`config.mk`:
```
export PLATFORM = asap7
export DESIGN_NAME = prfc_lookup_dispatcher
export DESIGN_NICKNAME = d
export VERILOG_FILES = /design/src/rtl/prfc_lookup_dispatcher.sv
export SDC_FILE = /design/constraint.sdc
export NUM_CORES = 1
export LEC_CHECK = 0
export BUFFER_PORTS_ARGS = -buffer_cell BUFx2_ASAP7_75t_R
export CAP_MARGIN = 5
export CORE_MARGIN = 2
export CORE_UTILIZATION = 43
export CORNER = WC
export DETAILED_ROUTE_END_ITERATION = 10
export PLACE_DENSITY = 0.72
export REMOVE_ABC_BUFFERS = 1
export SLEW_MARGIN = 10
export SYNTH_ARGS = -nofsm -noshare
export SYNTH_HDL_FRONTEND = slang
export SYNTH_SLANG_ARGS = --single-unit
```
`constraint.sdc`:
```
# times in ps, capacitances in fF
create_clock -name clk -period 725 [get_ports clk]
set_clock_uncertainty 10 [all_clocks]
set_input_delay 145 -clock clk [delete_from_list [all_inputs] [get_ports clk]]
set_output_delay 145 -clock clk [all_outputs]
set_load 2 [all_outputs]
```
`src/rtl/prfc_lookup_dispatcher.sv`:
```
// Round-robin dispatcher sharing NUM_CLS prfc classifiers across one header stream;
// results leave in strict arrival order through a valid/ready output.
//
// state     | meaning
// ST_IDLE   | slot free, may accept the header at wr_ptr
// ST_BUSY   | lookup running, cls_dims held, waiting for cls_done
// ST_DONE   | result captured, waiting for its turn at rd_ptr
module prfc_lookup_dispatcher #(
  parameter int NUM_CLS    = 4,
  parameter int DATA_WIDTH = 32,
  parameter int CNT_WIDTH  = 32
) (
  input  logic                            clk,
  input  logic                            rst,
  input  logic                            in_valid,
  output logic                            in_ready,
  input  logic [95:0]                     in_dims,
  output logic [NUM_CLS-1:0]              cls_start,
  output logic [NUM_CLS*96-1:0]           cls_dims,
  input  logic [NUM_CLS-1:0]              cls_done,
  input  logic [NUM_CLS*DATA_WIDTH-1:0]   cls_result,
  output logic                            out_valid,
  input  logic                            out_ready,
  output logic [DATA_WIDTH-1:0]           out_result,
  output logic [$clog2(NUM_CLS+1)-1:0]    in_flight,
  output logic [CNT_WIDTH-1:0]            pkt_in_cnt,
  output logic [CNT_WIDTH-1:0]            pkt_out_cnt,
  output logic                            err_spurious
);

  localparam int PTR_W = (NUM_CLS > 1) ? $clog2(NUM_CLS) : 1;
  localparam int FL_W  = $clog2(NUM_CLS + 1);
  localparam logic [PTR_W-1:0] PTR_LAST = PTR_W'(NUM_CLS - 1);

  localparam logic [1:0] ST_IDLE = 2'd0;
  localparam logic [1:0] ST_BUSY = 2'd1;
  localparam logic [1:0] ST_DONE = 2'd2;

  logic [1:0]            slot_st  [NUM_CLS];
  logic [DATA_WIDTH-1:0] slot_res [NUM_CLS];
  logic [PTR_W-1:0]      wr_ptr;
  logic [PTR_W-1:0]      rd_ptr;
  logic                  accept;
  logic                  deliver;
  logic [FL_W-1:0]       busy_cnt;

  // Ready and valid look only at registered slot state, so no ready->valid path exists.
  assign in_ready   = (slot_st[wr_ptr] == ST_IDLE);
  assign out_valid  = (slot_st[rd_ptr] == ST_DONE);
  assign out_result = slot_res[rd_ptr];
  assign accept     = in_valid & in_ready;
  assign deliver    = out_valid & out_ready;
  assign in_flight  = busy_cnt;

  always_comb begin
    busy_cnt = '0;
    for (int s = 0; s < NUM_CLS; s++) begin
      if (slot_st[s] != ST_IDLE) busy_cnt = busy_cnt + 1'b1;
    end
  end

  always_ff @(posedge clk) begin
    if (rst) begin
      for (int s = 0; s < NUM_CLS; s++) begin
        slot_st[s]  <= ST_IDLE;
        slot_res[s] <= '0;
      end
      wr_ptr       <= '0;
      rd_ptr       <= '0;
      cls_start    <= '0;
      cls_dims     <= '0;
      pkt_in_cnt   <= '0;
      pkt_out_cnt  <= '0;
      err_spurious <= 1'b0;
    end else begin
      cls_start <= '0;
      if (accept) begin
        wr_ptr     <= (wr_ptr == PTR_LAST) ? '0 : wr_ptr + 1'b1;
        pkt_in_cnt <= pkt_in_cnt + 1'b1;
      end
      if (deliver) begin
        rd_ptr      <= (rd_ptr == PTR_LAST) ? '0 : rd_ptr + 1'b1;
        pkt_out_cnt <= pkt_out_cnt + 1'b1;
      end
      for (int s = 0; s < NUM_CLS; s++) begin
        case (slot_st[s])
          ST_IDLE: begin
            if (accept && (wr_ptr == PTR_W'(s))) begin
              slot_st[s]           <= ST_BUSY;
              cls_start[s]         <= 1'b1;
              cls_dims[s*96 +: 96] <= in_dims;
            end
          end
          ST_BUSY: begin
            if (cls_done[s]) begin
              slot_st[s]  <= ST_DONE;
              slot_res[s] <= cls_result[s*DATA_WIDTH +: DATA_WIDTH];
            end
          end
          ST_DONE: begin
            if (deliver && (rd_ptr == PTR_W'(s))) slot_st[s] <= ST_IDLE;
          end
          default: slot_st[s] <= ST_IDLE;
        endcase
        // A done from a slot with no lookup running is dropped but remembered.
        if (cls_done[s] && (slot_st[s] != ST_BUSY)) err_spurious <= 1'b1;
      end
    end
  end

endmodule

```
`asap7_excerpts/config.mk`:
```
# Some lines of asap7/config.mk
# The design's config.mk overrides what is set with ?=.
export DONT_USE_CELLS          = *x1p*_ASAP7* *xp*_ASAP7*
export DONT_USE_CELLS          += SDF* ICG*
export PLACE_DENSITY ?= 0.60
export MIN_ROUTING_LAYER       ?= M2
export MIN_CLK_ROUTING_LAYER   ?= M4
export MAX_ROUTING_LAYER       ?= M7
```
`asap7_excerpts/tech.lef`:
```
# Some lines of asap7/lef/asap7_tech_1x_201209.lef
LAYER M1
  TYPE ROUTING ;
  DIRECTION VERTICAL ;
  PITCH 0.036 ;
  WIDTH 0.018 ;
END M1
LAYER M2
  TYPE ROUTING ;
  DIRECTION HORIZONTAL ;
  WIDTH 0.018 ;
  PITCH 0.045 0.036 ;
END M2
LAYER M3
  TYPE ROUTING ;
  DIRECTION VERTICAL ;
  PITCH 0.036 ;
  WIDTH 0.018 ;
END M3
LAYER M4
  TYPE ROUTING ;
  DIRECTION HORIZONTAL ;
  PITCH 0.048 ;
  WIDTH 0.024 ;
END M4
LAYER M5
  TYPE ROUTING ;
  DIRECTION VERTICAL ;
  PITCH 0.048 ;
  WIDTH 0.024 ;
END M5
LAYER M6
  TYPE ROUTING ;
  DIRECTION HORIZONTAL ;
  PITCH 0.064 ;
  WIDTH 0.032 ;
END M6
LAYER M7
  TYPE ROUTING ;
  DIRECTION VERTICAL ;
  PITCH 0.064 ;
  WIDTH 0.032 ;
  TYPE ROUTING ;
  DIRECTION VERTICAL ;
END M7
# Some lines of asap7/lef/asap7sc7p5t_28_R_1x_220121a.lef
SITE asap7sc7p5t
  CLASS CORE ;
  SIZE 0.054 BY 0.270 ;
END asap7sc7p5t
```
`asap7_excerpts/setRC.tcl`:
```
# Some lines of asap7/setRC.tcl
# kohm/um and fF/um, for estimates until the routed wires are extracted.
set_layer_rc -layer M2 -resistance 4.62311E-02 -capacitance 1.84542E-01
set_layer_rc -layer M3 -resistance 3.63251E-02 -capacitance 1.53955E-01
set_layer_rc -layer M4 -resistance 2.03083E-02 -capacitance 1.89434E-01
set_layer_rc -layer M5 -resistance 1.93005E-02 -capacitance 1.71593E-01
set_layer_rc -layer M6 -resistance 1.18619E-02 -capacitance 1.76146E-01
set_layer_rc -layer M7 -resistance 1.25311E-02 -capacitance 1.47030E-01
set_wire_rc -signal -resistance 3.23151E-02 -capacitance 1.73323E-01
set_wire_rc -clock -resistance 5.13971E-02 -capacitance 1.44549E-01
```
`asap7_excerpts/cells.lib`:
```
/* Parts of the Liberty data used for synthesis and timing (excerpt, values as in the source). It
   holds, for a selection of cell families, the type with the most total area after synthesis (run
   1). It also covers part of the worst setup path after layout (run 1). Some of that path's arcs
   have their delay table, in full. The other tables are samples, cut to their first index points.
   Units and nominal conditions, the same in each file, are given once. Everything else is left out.
   */
/* asap7/lib/NLDM/asap7sc7p5t_AO_RVT_SS_nldm_211120.lib.gz */
library (asap7sc7p5t_AO_RVT_SS_nldm_211120) {
  delay_model : table_lookup;
  capacitive_load_unit (1,ff);
  leakage_power_unit : "1pW";
  time_unit : "1ps";
  voltage_unit : "1V";
  input_threshold_pct_fall : 50;
  input_threshold_pct_rise : 50;
  nom_temperature : 100;
  nom_voltage : 0.63;
  output_threshold_pct_fall : 50;
  output_threshold_pct_rise : 50;
  slew_lower_threshold_pct_fall : 10;
  slew_lower_threshold_pct_rise : 10;
  slew_upper_threshold_pct_fall : 90;
  slew_upper_threshold_pct_rise : 90;
  operating_conditions (PVT_0P63V_100C) {
    process : 1;
    temperature : 100;
    voltage : 0.63;
  }
  cell (AO22x1_ASAP7_75t_R) {
    area : 0.13122;
    leakage_power () {
      value : 1510.12;
    }
    pin (Y) {
      direction : output;
      function : "(A1 * A2) + (B1 * B2)";
    }
    pin (A1) {
      direction : input;
      capacitance : 0.347415;
    }
    pin (A2) {
      direction : input;
      capacitance : 0.380679;
    }
    pin (B1) {
      direction : input;
      capacitance : 0.36981;
    }
    pin (B2) {
      direction : input;
      capacitance : 0.395381;
    }
  }
}
/* asap7/lib/NLDM/asap7sc7p5t_INVBUF_RVT_SS_nldm_220122.lib.gz */
library (asap7sc7p5t_INVBUF_RVT_SS_nldm_211120) {
  lu_table_template (delay_template_7x7_x1) {
    variable_1 : input_net_transition;
    variable_2 : total_output_net_capacitance;
  }
  cell (BUFx2_ASAP7_75t_R) {
    area : 0.0729;
    pin (Y) {
      direction : output;
      function : "A";
      timing () {
        related_pin : "A";
        timing_sense : positive_unate;
        timing_type : combinational;
        cell_fall (delay_template_7x7_x1) {
          index_1 ("5, 10, 20, 40, 80, 160, 320");
          index_2 ("1.44, 2.88, 5.76, 11.52, 23.04, 46.08, 92.16");
          values ( \
            "27.6902, 32.3373, 40.2369, 54.6986, 82.7959, 138.678, 250.223", \
            "29.3422, 33.9744, 41.8852, 56.3616, 84.4575, 140.361, 251.908", \
            "32.9584, 37.607, 45.5072, 60.0092, 88.1342, 144.035, 255.588", \
            "39.9892, 44.6455, 52.5143, 66.8659, 94.9252, 150.788, 262.339", \
            "51.0861, 56.051, 64.2226, 78.8034, 106.827, 162.144, 273.686", \
            "65.5947, 71.0918, 79.6918, 94.6481, 122.853, 178.479, 288.892", \
            "84.2326, 90.3932, 99.7744, 115.247, 143.56, 199.475, 310.949" \
          );
        }
      }
    }
    pin (A) {
      direction : input;
      capacitance : 0.5065;
    }
  }
  cell (INVx1_ASAP7_75t_R) {
    area : 0.04374;
    pin (Y) {
      direction : output;
      function : "!A";
      timing () {
        related_pin : "A";
        timing_sense : negative_unate;
        timing_type : combinational;
        cell_rise (delay_template_7x7_x1) {
          index_1 ("5, 10, 20, 40, 80, 160, 320");
          index_2 ("0.72, 1.44, 2.88, 5.76, 11.52, 23.04, 46.08");
          values ( \
            "9.93603, 14.6233, 23.8787, 42.3144, 79.1168, 152.711, 299.817", \
            "11.7055, 16.4251, 25.6911, 44.1006, 80.8881, 154.471, 301.598", \
            "15.21, 20.0288, 29.3156, 47.7034, 84.4857, 158.116, 305.027", \
            "20.1677, 26.8262, 36.9058, 55.3468, 92.0173, 165.379, 312.396", \
            "26.7299, 36.0015, 49.924, 70.5385, 107.323, 180.453, 327.172", \
            "35.0102, 47.861, 67.3146, 96.2208, 137.845, 211.234, 357.597", \
            "45.5214, 63.2034, 89.6068, 130.32, 188.379, 272.288, 419.513" \
          );
        }
      }
    }
    pin (A) {
      direction : input;
      capacitance : 0.578766;
    }
  }
}
/* asap7/lib/NLDM/asap7sc7p5t_OA_RVT_SS_nldm_211120.lib.gz */
library (asap7sc7p5t_OA_RVT_SS_nldm_211120) {
  cell (OA211x2_ASAP7_75t_R) {
    area : 0.11664;
    leakage_power () {
      value : 2244.72;
    }
    pin (Y) {
      direction : output;
      function : "(A1 * B * C) + (A2 * B * C)";
    }
    pin (A1) {
      direction : input;
      capacitance : 0.452518;
    }
    pin (A2) {
      direction : input;
      capacitance : 0.481403;
    }
    pin (B) {
      direction : input;
      capacitance : 0.364942;
    }
    pin (C) {
      direction : input;
      capacitance : 0.375156;
    }
  }
}
/* asap7/lib/NLDM/asap7sc7p5t_SEQ_RVT_SS_nldm_220123.lib */
library (asap7sc7p5t_SEQ_RVT_SS_nldm_220123) {
  lu_table_template (delay_template_7x7) {
    variable_1 : input_net_transition;
    variable_2 : total_output_net_capacitance;
  }
  power_lut_template (passive_power_template_7x1) {
    variable_1 : input_transition_time;
  }
  cell (DFFHQNx1_ASAP7_75t_R) {
    area : 0.2916;
    leakage_power () {
      value : 3148.24;
    }
    pin (QN) {
      direction : output;
      function : "IQN";
    }
    pin (CLK) {
      direction : input;
      capacitance : 0.446638;
      internal_power () {
        when : "(!D * !QN)";
        fall_power (passive_power_template_7x1) {
          index_1 ("5, 10, 20");
          values ( \
            "0.451302, 0.449199, 0.445102" \
          );
        }
      }
    }
    pin (D) {
      direction : input;
      capacitance : 0.524726;
    }
    ff (IQN,IQNN) {
      clocked_on : "CLK";
      next_state : "!D";
    }
  }
  cell (DFFHQNx3_ASAP7_75t_R) {
    area : 0.32076;
    pin (QN) {
      direction : output;
      function : "IQN";
      timing () {
        related_pin : "CLK";
        timing_sense : non_unate;
        timing_type : rising_edge;
        cell_fall (delay_template_7x7) {
          index_1 ("5, 10, 20, 40, 80, 160, 320");
          index_2 ("1.44, 2.88, 5.76, 11.52, 23.04, 46.08, 92.16");
          values ( \
            "101.417, 109.181, 121.636, 140.162, 167.208, 211.193, 289.426", \
            "103.338, 111.086, 123.555, 142.097, 169.209, 213.121, 291.38", \
            "106.925, 114.678, 127.128, 145.661, 172.727, 216.691, 294.949", \
            "113.859, 121.628, 134.066, 152.595, 179.669, 223.633, 301.893", \
            "124.55, 132.312, 144.758, 163.283, 190.325, 234.322, 312.585", \
            "139.535, 147.334, 159.775, 178.304, 205.346, 249.353, 327.616", \
            "160.321, 168.084, 180.547, 199.075, 226.13, 270.046, 348.382" \
          );
        }
      }
    }
    pin (CLK) {
      direction : input;
      capacitance : 0.447474;
    }
    pin (D) {
      direction : input;
      capacitance : 0.52504;
    }
    ff (IQN,IQNN) {
      clocked_on : "CLK";
      next_state : "!D";
    }
  }
}
```
# Use of the excerpt's cells after synthesis (run 1)
# lib_cell count total_area_um2
set synth_cells_by_type {}
lappend synth_cells_by_type {DFFHQNx1 597 174.085}
lappend synth_cells_by_type {AO22x1 224 29.393}
lappend synth_cells_by_type {OA211x2 229 26.711}
lappend synth_cells_by_type {INVx1 608 26.594}
lappend synth_cells_by_type {BUFx2 296 21.578}
lappend synth_cells_by_type {{other types (27)} 905 85.599}
lappend synth_cells_by_type {{all cells} 2859 363.961}

# Slew, load and delay along the final worst setup path (run 1)
# Loads are pin plus wire capacitance. Wire resistance can move a delay away from a plain table lookup.
dict set report layout_launch {
  kind {register -> output}
  launch_clk_at_ps 134.3
}
# lib_cell pins edges wire_delay_in_ps in_slew_ps output_load_fF arc_delay_ps t_out_ps
set layout_path_arcs {}
lappend layout_path_arcs {DFFHQNx3 {CLK to QN} {rise to fall} 0.0 22.0 8.90 137.0 271.2}
lappend layout_path_arcs {INVx1 {A to Y} {fall to rise} 1.3 79.6 1.36 34.9 307.4}
lappend layout_path_arcs {OR4x1 {D to Y} {rise to rise} 0.1 41.6 0.62 32.6 340.1}
lappend layout_path_arcs {AND4x1 {D to Y} {rise to rise} 0.0 16.4 3.38 66.4 406.5}
lappend layout_path_arcs {INVx1 {A to Y} {rise to fall} 0.7 60.6 9.43 71.0 478.2}
lappend layout_path_arcs {BUFx2 {A to Y} {fall to fall} 1.4 107.1 2.39 59.3 538.8}
dict set report layout_capture {
  arrival_ps 539.1
  required_ps 570.0
  slack_ps 30.9
}

==> results.sh, run 1 <==
export IMPL_power_total_w=0.00214
export IMPL_ctsRootBufferMaster="BUFx8"
export IMPL_dp_cells=3520
export IMPL_antenna_cells=0
export IMPL_finalInstanceArea_um2=416
export IMPL_cp_top_family="buffers and inverters"
export IMPL_clockBufferDepth=3
export IMPL_outcome="finished, violations left"
export IMPL_cp_max_fo=12
export IMPL_drive_gt1_share_pct=41.0
export IMPL_m3_wirelength_um=4360
export IMPL_r2r_slack_ps=46
export IMPL_grt_overflow_total=0
export IMPL_syn_avg_cell_area_um2=0.127
export IMPL_postSynthCellCount=2859
export IMPL_max_vdd_ir_drop_uv=2070
export IMPL_die_height_um=33.1
export IMPL_final_antenna_net_count=0
export IMPL_grt_pass1_vias=23200
export IMPL_cts_setup_buffers=0
export IMPL_power_density_nw_per_um2=5150
export IMPL_hold_path_class="input pin to flop"
export IMPL_setup_viol_count_final=0
export IMPL_slowest_delay_ps=137
export IMPL_placed_area_um2=400
export IMPL_ys_types=32
export IMPL_cp_cell_sequence="INVx1 > OR4x1 > AND4x1 > INVx1 > BUFx2"
export IMPL_die_width_um=33.1
export IMPL_io_pins=722
export IMPL_nets=3522
export IMPL_required_ps=570
export IMPL_p_leak_nw=5780
export IMPL_dp_hpwl_um=7980
export IMPL_yosysWarningCount=1
export IMPL_wl_per_cell_um=2.97
export IMPL_num_rows=107
export IMPL_critPathArrivalTime_ps=539
export IMPL_drv_slew=31
export IMPL_h_tree_depth=2
export IMPL_cts_buffers=35
export IMPL_clkSlewWorstSetupHoldPaths_ps=23
export IMPL_syn_area_um2=364
export IMPL_vias=26500
export IMPL_path_common_cell="INVx1"
export IMPL_cts_repair_resized=0
export IMPL_ys_flop_type="DFFHQNx1"
export IMPL_synthArstFlopShare_pct=0
export IMPL_tritoncts="built"
export IMPL_worst_path_buf_inv=3
export IMPL_violations="max-slew violations"
export IMPL_core_um2=838
export IMPL_drc=0
export IMPL_slew_headroom_pct=-9.56
export IMPL_crit_path_top_delay_cell="DFFHQNx3"
export IMPL_clkLatencyLatePin_ps=138
export IMPL_drt_wl_total_um=10700
export IMPL_area_growth_pct=14.2
export IMPL_worst_slew_pin_slew_ps=351
export IMPL_vias_per_cell=7.40
export IMPL_drt_iter0_drc=781
export IMPL_grt_usage_pct=11.1
export IMPL_timing_hold_ws_ps=27.7
export IMPL_setup_tns_ps=0
export IMPL_hold_violations=0
export IMPL_initial_core_util_pct=43.4
export IMPL_post_route_period_util_pct=95.7
export IMPL_rsz0062_at_grt="false"
export IMPL_fin_cells=3583
export IMPL_wl_m4_um=1830
export IMPL_synth_seq_area_share_pct=47.8
export IMPL_crit_type="flop to output pin"
export IMPL_drv_cap=0
export IMPL_critPathLaunchType="flop"
export IMPL_grt_pass1_wl_um=15100
export IMPL_portBuffers=721
export IMPL_crit_path_end_kind="output pin"
export IMPL_synth_seq_cells=597
export IMPL_die_area_um2=1100
export IMPL_routabilityCongestion=0.607
export IMPL_grt_start_max_net_pins=95
export IMPL_firstDrtPassIters=6
export IMPL_clock_sinks=597
export IMPL_postCtsHoldBufs=0
export IMPL_fin_crit_ps=694
export IMPL_timing_fmax_ghz=1.44
export IMPL_wl_m2_um=3800
[logic make-up after synthesis]
logic type                 synth area share (%)
xor gates and xnor gates                   1.85
buffers and inverters                      15.2
adders and majority gates                0.0361
AOI/OAI and AO/OA                          20.6
DFF                                        47.8
and+or+nand+nor                            14.4
[final timing paths]
check,startpoint,endpoint,depth (start not counted)
min reg2reg,pkt_out_cnt[7],pkt_out_cnt[7],1
min,cls_result[89],slot_res[2][25],2
max reg2reg,slot_st[3][1],cls_dims[247],8
max,flop,out_valid,5
[synth_stat cells, types with 2 or more instances]
library cell	n	area, um^2
AND2x2	43	3.76
AND3x1	128	11.2
AND4x1	6	0.612
AND5x1	2	0.233
AO21x1	167	14.6
AO22x1	224	29.4
AOI211x1	3	0.525
AOI21x1	8	0.933
BUFx2	296	21.6
BUFx3	68	5.95
BUFx6f	8	1.17
DFFHQNx1	597	174
INVx1	608	26.6
INVx2	2	0.117
NAND2x1	44	3.85
NAND2x2	2	0.292
NAND3x1	2	0.321
NOR2x1	44	3.85
OA211x2	229	26.7
OA21x2	7	0.714
OAI21x1	16	1.87
OR2x2	201	17.6
OR3x1	43	3.76
OR4x1	50	5.10
OR5x1	14	1.63
XNOR2x2	41	6.58
[sequential cells by signal, summed over array words and instances (netlist names), named ones only]
| register | cells |
|---|---|
| pkt_in_cnt | 32 |
| rd_ptr | 2 |
| slot_st | 8 |
| cls_start | 4 |
| cls_dims | 384 |
| wr_ptr | 2 |
| slot_res | 128 |
| err_spurious | 1 |
| pkt_out_cnt | 32 |
[cells in the final DEF, fill, tap and decap left out, types with 2 or more instances in the layout]
cell | synthesis | final
AO22x1 | 224 | 224
INVx4 | 0 | 3
NAND3x1 | 2 | 2
NAND2x2 | 2 | 2
BUFx2 | 296 | 745
BUFx10 | 0 | 5
AO21x1 | 167 | 167
OA21x2 | 7 | 7
OR2x2 | 201 | 201
DFFHQNx1 | 597 | 595
INVx3 | 0 | 4
BUFx24 | 0 | 2
BUFx8 | 0 | 5
BUFx3 | 68 | 5
INVx1 | 608 | 607
AND4x1 | 6 | 6
OR3x1 | 43 | 43
OR4x1 | 50 | 50
BUFx16f | 0 | 30
AND3x1 | 128 | 128
BUFx5 | 0 | 9
AND2x2 | 43 | 43
CKINVDCx11 | 0 | 2
OA211x2 | 229 | 229
OAI21x1 | 16 | 16
AOI211x1 | 3 | 3
NAND2x1 | 44 | 44
INVx6 | 0 | 2
NOR2x1 | 44 | 44
OR5x1 | 14 | 14
AND5x1 | 2 | 2
XNOR2x2 | 41 | 41
BUFx6f | 8 | 10
AOI21x1 | 8 | 8
BUFx4f | 0 | 7
[where the power goes]
| group | leakage, nW | switching (W) | internal, W |
|---|---|---|---|
| clock | 301 | 0.000278 | 0.000302 |
| combinational | 3950 | 0.000308 | 0.000254 |
| sequential | 1530 | 0.0000330 | 0.000959 |
[layout make-up]
class | count | area, um^2
Multi-Input combinational cell | 1280 | 134
Sequential cell | 597 | 174
Tap cell | 268 | 7.81
Fill cell | 4053 | 422
Timing Repair Buffer | 766 | 57.4
Inverter | 610 | 26.8
Clock inverter | 10 | 2.07
Clock buffer | 52 | 13.1
[per-stage QoR]
step / utilization (%) / worst slack, ps
floorplan: - / -1122
global placement: 47.8 / 104
detailed placement: 47.8 / 98.5
CTS: 49.6 / 24.7
global route: 49.6 / 6.15
finish: 49.6 / 30.9
[routing by layer]
metal | vias to the layer above | share of wire, % | GRT usage, %
M1 | 9930 | - | -
M2 | 14000 | 36 | 24.2
M3 | 2149 | 41 | 19.2
M4 | 439 | 17 | 7.51
M5 | 10 | 6.2 | 4.18
M6 | 0 | 0.0094 | 0
M7 | - | 0 | 0
(Power assumes the default switching activity.)
==> run 2, diff against run 1 <==
Settings changed: CORE_UTILIZATION 43 to 45, PLACE_DENSITY 0.72 to 0.74.
==> results.sh, run 2 (same netlist as run 1, synthesis figures left out) <==
export IMPL_drt_wl_total_um=10700
export IMPL_power_density_nw_per_um2=5130
export IMPL_layout_cells_most_common_list="BUFx2 (750), INVx1 (606), DFFHQNx1 (595)"
export IMPL_crit_type="flop to output pin"
export IMPL_drt_iter0_drc=782
export IMPL_drive_gt1_share_pct=41.1
export IMPL_post_route_period_util_pct=95.0
export IMPL_h_tree_depth=2
export IMPL_grt_usage_pct=11.6
export IMPL_n_fill_cell=3929
export IMPL_io_pins=722
export IMPL_r2r_slack_ps=71
export IMPL_area_growth_pct=13.9
export IMPL_grt_pass1_vias=23400
export IMPL_worst_slew_pin_slew_ps=270
export IMPL_initial_core_util_pct=45.7
export IMPL_vias_per_cell=7.48
export IMPL_clock_sinks=597
export IMPL_grt_overflow_total=0
export IMPL_max_vdd_ir_drop_uv=1970
export IMPL_outcome="finished clean"
export IMPL_firstDrtPassIters=4
export IMPL_critPathArrivalTime_ps=534
export IMPL_num_rows=104
export IMPL_drc=0
export IMPL_drv_slew=0
export IMPL_clockBufferDepth=3
export IMPL_die_width_um=32.4
export IMPL_rsz0062_at_grt="false"
export IMPL_hold_path_class="input pin to flop"
export IMPL_antenna_cells=0
export IMPL_core_um2=796
export IMPL_p_leak_nw=5770
export IMPL_final_core_util_pct=52.1
export IMPL_die_area_um2=1050
export IMPL_final_antenna_net_count=0
export IMPL_dp_cells=3518
export IMPL_cts_repair_resized=0
export IMPL_clkSlewWorstSetupHoldPaths_ps=23
export IMPL_cts_setup_buffers=0
export IMPL_critPathLaunchType="flop"
export IMPL_vias=26800
export IMPL_fin_cells=3578
export IMPL_tritoncts="built"
export IMPL_cts_buffers=34
export IMPL_layout_commonest_cell="BUFx2"
export IMPL_portBuffers=721
export IMPL_drv_cap=0
export IMPL_crit_path_end_kind="output pin"
export IMPL_postCtsHoldBufs=0
export IMPL_nets=3525
export IMPL_wl_per_cell_um=2.98
export IMPL_required_ps=570
export IMPL_clkLatencyLatePin_ps=134
export IMPL_fin_crit_ps=689
export IMPL_hold_violations=0
export IMPL_grt_pass1_wl_um=15000
export IMPL_timing_fmax_ghz=1.45
export IMPL_cp_max_fo=16
export IMPL_setup_viol_count_final=0
export IMPL_slew_headroom_pct=15.5
export IMPL_largest_register="cls_dims"
export IMPL_ctsRootBufferMaster="BUFx8"
export IMPL_die_height_um=32.4
export IMPL_top_regs="cls_dims: 384 flops, slot_res: 128 flops"
export IMPL_power_total_w=0.00213
export IMPL_largest_reg_flops=384
export IMPL_dp_hpwl_um=8030
export IMPL_grt_start_max_net_pins=89
export IMPL_routabilityCongestion=0.607
==> run 2: worst max-delay path, cell delays in order (launching register included) <==
cell and delay [ps]:
DFFHQNx3 134, INVx1 35, OR4x1 63, AND4x1 34
INVx1 70, BUFx2 62
==> run 2: worst paths after layout <==
| path | start | to | cells after the start |
|---|---|---|---|
| max | flop | out_valid | 5 |
| min | cls_result[28] | slot_res[0][28] | 2 |
| min reg2reg | pkt_out_cnt[7] | pkt_out_cnt[7] | 1 |
| max reg2reg | slot_st[3][1] | cls_dims[13] | 8 |
==> run 2: report_power, final <==
group	switching, W	total [W]	leakage, nW	internal [W]
clock	0.000269	0.000569	293	0.000300
sequential	0.0000334	0.000993	1530	0.000959
combinational	0.000307	0.000563	3950	0.000252
==> run 2: layout make-up <==
| cell class | instances | area, um^2 | share of cell area [%] |
|---|---|---|---|
| Inverter | 610 | 26.8 | 6.47 |
| Clock inverter | 6 | 0.919 | 0.222 |
| Clock buffer | 54 | 13.2 | 3.19 |
| Tap cell | 261 | 7.61 | 1.84 |
| Timing Repair Buffer | 770 | 57.4 | 13.8 |
| Multi-Input combinational cell | 1280 | 134 | 32.4 |
| Sequential cell | 597 | 174 | 42.0 |
==> run 2: per-stage QoR <==
step | area [um^2] | setup slack [ps] | hold slack, ps | setup TNS (ps)
final | 415 | 36.3 | 30.7 | 0
after global routing | 415 | 4.42 | 19.7 | 0
after CTS | 415 | 25.5 | 20.1 | 0
after detailed placement | 400 | 104 | 75.7 | 0
after global placement | 400 | 111 | 74.6 | 0
after floorplan | 335 | -1122 | 71.3 | -477148
==> run 2: per-layer routing <==
layer / wire length, um / part of all wire, % / up-vias / track usage, %
M6: 17 / 0.16 / 0 / 0.135
M2: 3770 / 35 / 14200 / 25.4
M5: 674 / 6.3 / 10 / 3.98
M4: 1860 / 17 / 422 / 7.81
M7: 0 / 0 / - / 0
M1: - / - / 9935 / -
M3: 4350 / 41 / 2182 / 20.3
==> run 3, diff against run 2 <==
Settings changed: ABC_AREA set to 1, PLACE_DENSITY 0.74 to 0.75.
==> results.sh, run 3 <==
export IMPL_synth_top_area_share_pct=49.3
export IMPL_critPathArrivalTime_ps=542
export IMPL_max_vdd_ir_drop_uv=3200
export IMPL_portBuffers=721
export IMPL_fin_cells=3587
export IMPL_drt_wl_total_um=10500
export IMPL_crit_type="flop to output pin"
export IMPL_timing_fmax_ghz=1.43
export IMPL_rsz0062_at_grt="false"
export IMPL_antenna_cells=0
export IMPL_syn_area_um2=353
export IMPL_critPathLaunchType="flop"
export IMPL_setup_viol_count_final=0
export IMPL_finalInstanceArea_um2=419
export IMPL_layout_commonest_cell="BUFx2"
export IMPL_ctsRootBufferMaster="BUFx8"
export IMPL_p_int_w=0.00170
export IMPL_num_rows=103
export IMPL_firstDrtPassIters=4
export IMPL_power_density_nw_per_um2=5910
export IMPL_p_comb_share_pct=33.9
export IMPL_synthTopCellsByCount="INVx1 (624), DFFHQNx1 (597), OA21x2 (400)"
export IMPL_switching_share_pct=30.9
export IMPL_syn_avg_cell_area_um2=0.132
export IMPL_routabilityCongestion=0.592
export IMPL_top_regs="cls_dims: 384 flops, slot_res: 128 flops"
export IMPL_hold_depth=2
export IMPL_fin_crit_ps=697
export IMPL_area_growth_pct=18.6
export IMPL_layout_cells_most_common_list="BUFx2 (739), INVx1 (620), DFFHQNx1 (595)"
export IMPL_vias_per_cell=7.45
export IMPL_hold_path_class="input pin to flop"
export IMPL_core_um2=778
export IMPL_p_leak_nw=5760
export IMPL_die_height_um=32.0
export IMPL_largest_register="cls_dims"
export IMPL_required_ps=570
export IMPL_drv_cap=0
export IMPL_grt_overflow_total=0
export IMPL_dp_cells=3523
export IMPL_postSynthCellCount=2673
export IMPL_crit_path_end_kind="output pin"
export IMPL_power_switching_w=0.000765
export IMPL_wl_per_cell_um=2.93
export IMPL_outcome="finished, violations left"
export IMPL_placed_area_um2=404
export IMPL_initial_core_util_pct=45.4
export IMPL_ys_types=33
export IMPL_slowest_delay_ps=123
export IMPL_wl_m4_um=1450
export IMPL_grt_pass1_vias=23600
export IMPL_yosysMostFrequentCell="INVx1"
export IMPL_die_area_um2=1030
export IMPL_ys_flop_type="DFFHQNx1"
export IMPL_drive_gt1_share_pct=40.6
export IMPL_largest_reg_flops=384
export IMPL_synth_seq_area_share_pct=49.3
export IMPL_grt_pass1_wl_um=15000
export IMPL_drt_iter0_drc=562
export IMPL_wl_m2_um=3490
export IMPL_violations="max-slew violations"
export IMPL_grt_start_max_net_pins=98
export IMPL_tritoncts="built"
export IMPL_crit_path_top_delay_cell="DFFHQNx3"
export IMPL_drc=0
export IMPL_cts_repair_resized=0
export IMPL_drv_slew=10
export IMPL_pwr_share_clk_pct=23.5
export IMPL_n_fill_cell=3962
export IMPL_final_antenna_net_count=0
export IMPL_nets=3534
export IMPL_synth_area_leader_cell="DFFHQNx1"
export IMPL_die_width_um=32.0
export IMPL_cp_max_fo=64
export IMPL_synth_seq_cells=597
export IMPL_synthArstFlopShare_pct=0
export IMPL_postCtsHoldBufs=0
export IMPL_clockBufferDepth=3
export IMPL_p_seq_share_pct=42.6
export IMPL_clkSlewWorstSetupHoldPaths_ps=23
export IMPL_clock_sinks=597
export IMPL_hold_violations=0
export IMPL_m3_wirelength_um=4810
export IMPL_slew_headroom_pct=-0.733
export IMPL_reg2reg_depth=8
export IMPL_post_route_period_util_pct=96.2
export IMPL_power_total_w=0.00248
export IMPL_clkLatencyLatePin_ps=133
export IMPL_vias=26700
export IMPL_grt_usage_pct=11.8
export IMPL_synth_area_leaders="DFFHQNx1 (49%), OA21x2 (12%), AO22x1 (9.8%), INVx1 (7.7%), AO21x1 (3.7%)"
export IMPL_path_common_cell="AO21x1"
export IMPL_io_pins=722
export IMPL_cp_cell_sequence="BUFx3 > AO21x1 > AO21x1 > NAND2x1 > BUFx2"
export IMPL_cts_setup_buffers=0
export IMPL_cts_buffers=35
export IMPL_h_tree_depth=2
export IMPL_dp_hpwl_um=7850
export IMPL_yosysWarningCount=1
export IMPL_worst_slew_pin_slew_ps=322
run 3: critical path: cells and delay by family, from the launching register on:
kind / cells / cell delay [ps]
flops: 1 / 123
buf+inv: 2 / 148
compound gates: 2 / 99
simple gates: 1 / 22
run 3: power groups by stage:
stage               clock network [W]  logic (W)  registers, W
CTS                          0.000585   0.000847       0.00106
floorplan                           0   0.000572       0.00108
finish                       0.000582   0.000839       0.00105
detailed placement                  0   0.000844       0.00108
global route                 0.000606   0.000881       0.00106
global placement                    0   0.000842       0.00108
run 3: final cells by class:
type,instances,area [um^2],share of cell area [%]
Sequential cell,597,174,41.6
Multi-Input combinational cell,1281,138,33.0
Timing Repair Buffer,758,56.4,13.4
Inverter,629,27.7,6.62
Clock buffer,55,13.5,3.23
Tap cell,258,7.52,1.80
Clock inverter,9,1.34,0.320
run 3: layer usage:
| layer | global-route usage (%) | up-vias | part of all wire, % |
|---|---|---|---|
| M6 | 0 | 0 | 0 |
| M5 | 4.73 | 6 | 7.2 |
| M4 | 5.81 | 572 | 14 |
| M3 | 23.1 | 1983 | 46 |
| M7 | 0 | - | 0 |
| M1 | - | 9910 | - |
| M2 | 24.1 | 14300 | 33 |
run 3: through the flow:
| stage | TNS (ps) | worst slack (ps) | util, % | hold slack (ps) |
|---|---|---|---|---|
| after global routing | 0 | 4.48 | 53.9 | 17.4 |
| after detailed placement | 0 | 128 | 52.0 | 77.8 |
| after global placement | 0 | 127 | 52.0 | 75.8 |
| after CTS | 0 | 7.12 | 53.9 | 17.9 |
| final | 0 | 27.8 | 53.9 | 29.7 |
| after floorplan | -423840 | -991 | - | 72.6 |
run 3: cells by family (layout without fill, tap and decap cells):
logic type                 count (synthesis)  count (layout)  share of synthesized area [%]
AOI/OAI and AO/OA                        940             940                           29.8
xor gates and xnor gates                   3               3                          0.136
adders and majority gates                  1               1                         0.0371
buffers and inverters                    795            1451                           11.6
DFF                                      597             597                           49.3
and+or+nand+nor                          337             337                           9.15
run 3: worst paths after layout:
check	slack (ps)	endpoint	start
worst max-delay path	28	out_result[16]	flop
worst min-delay path	30	slot_res[2][4]	cls_result[68]
worst max register to register	96	cls_dims[267]	slot_st[0][1]
worst min register to register	77	pkt_in_cnt[20]	pkt_in_cnt[20]
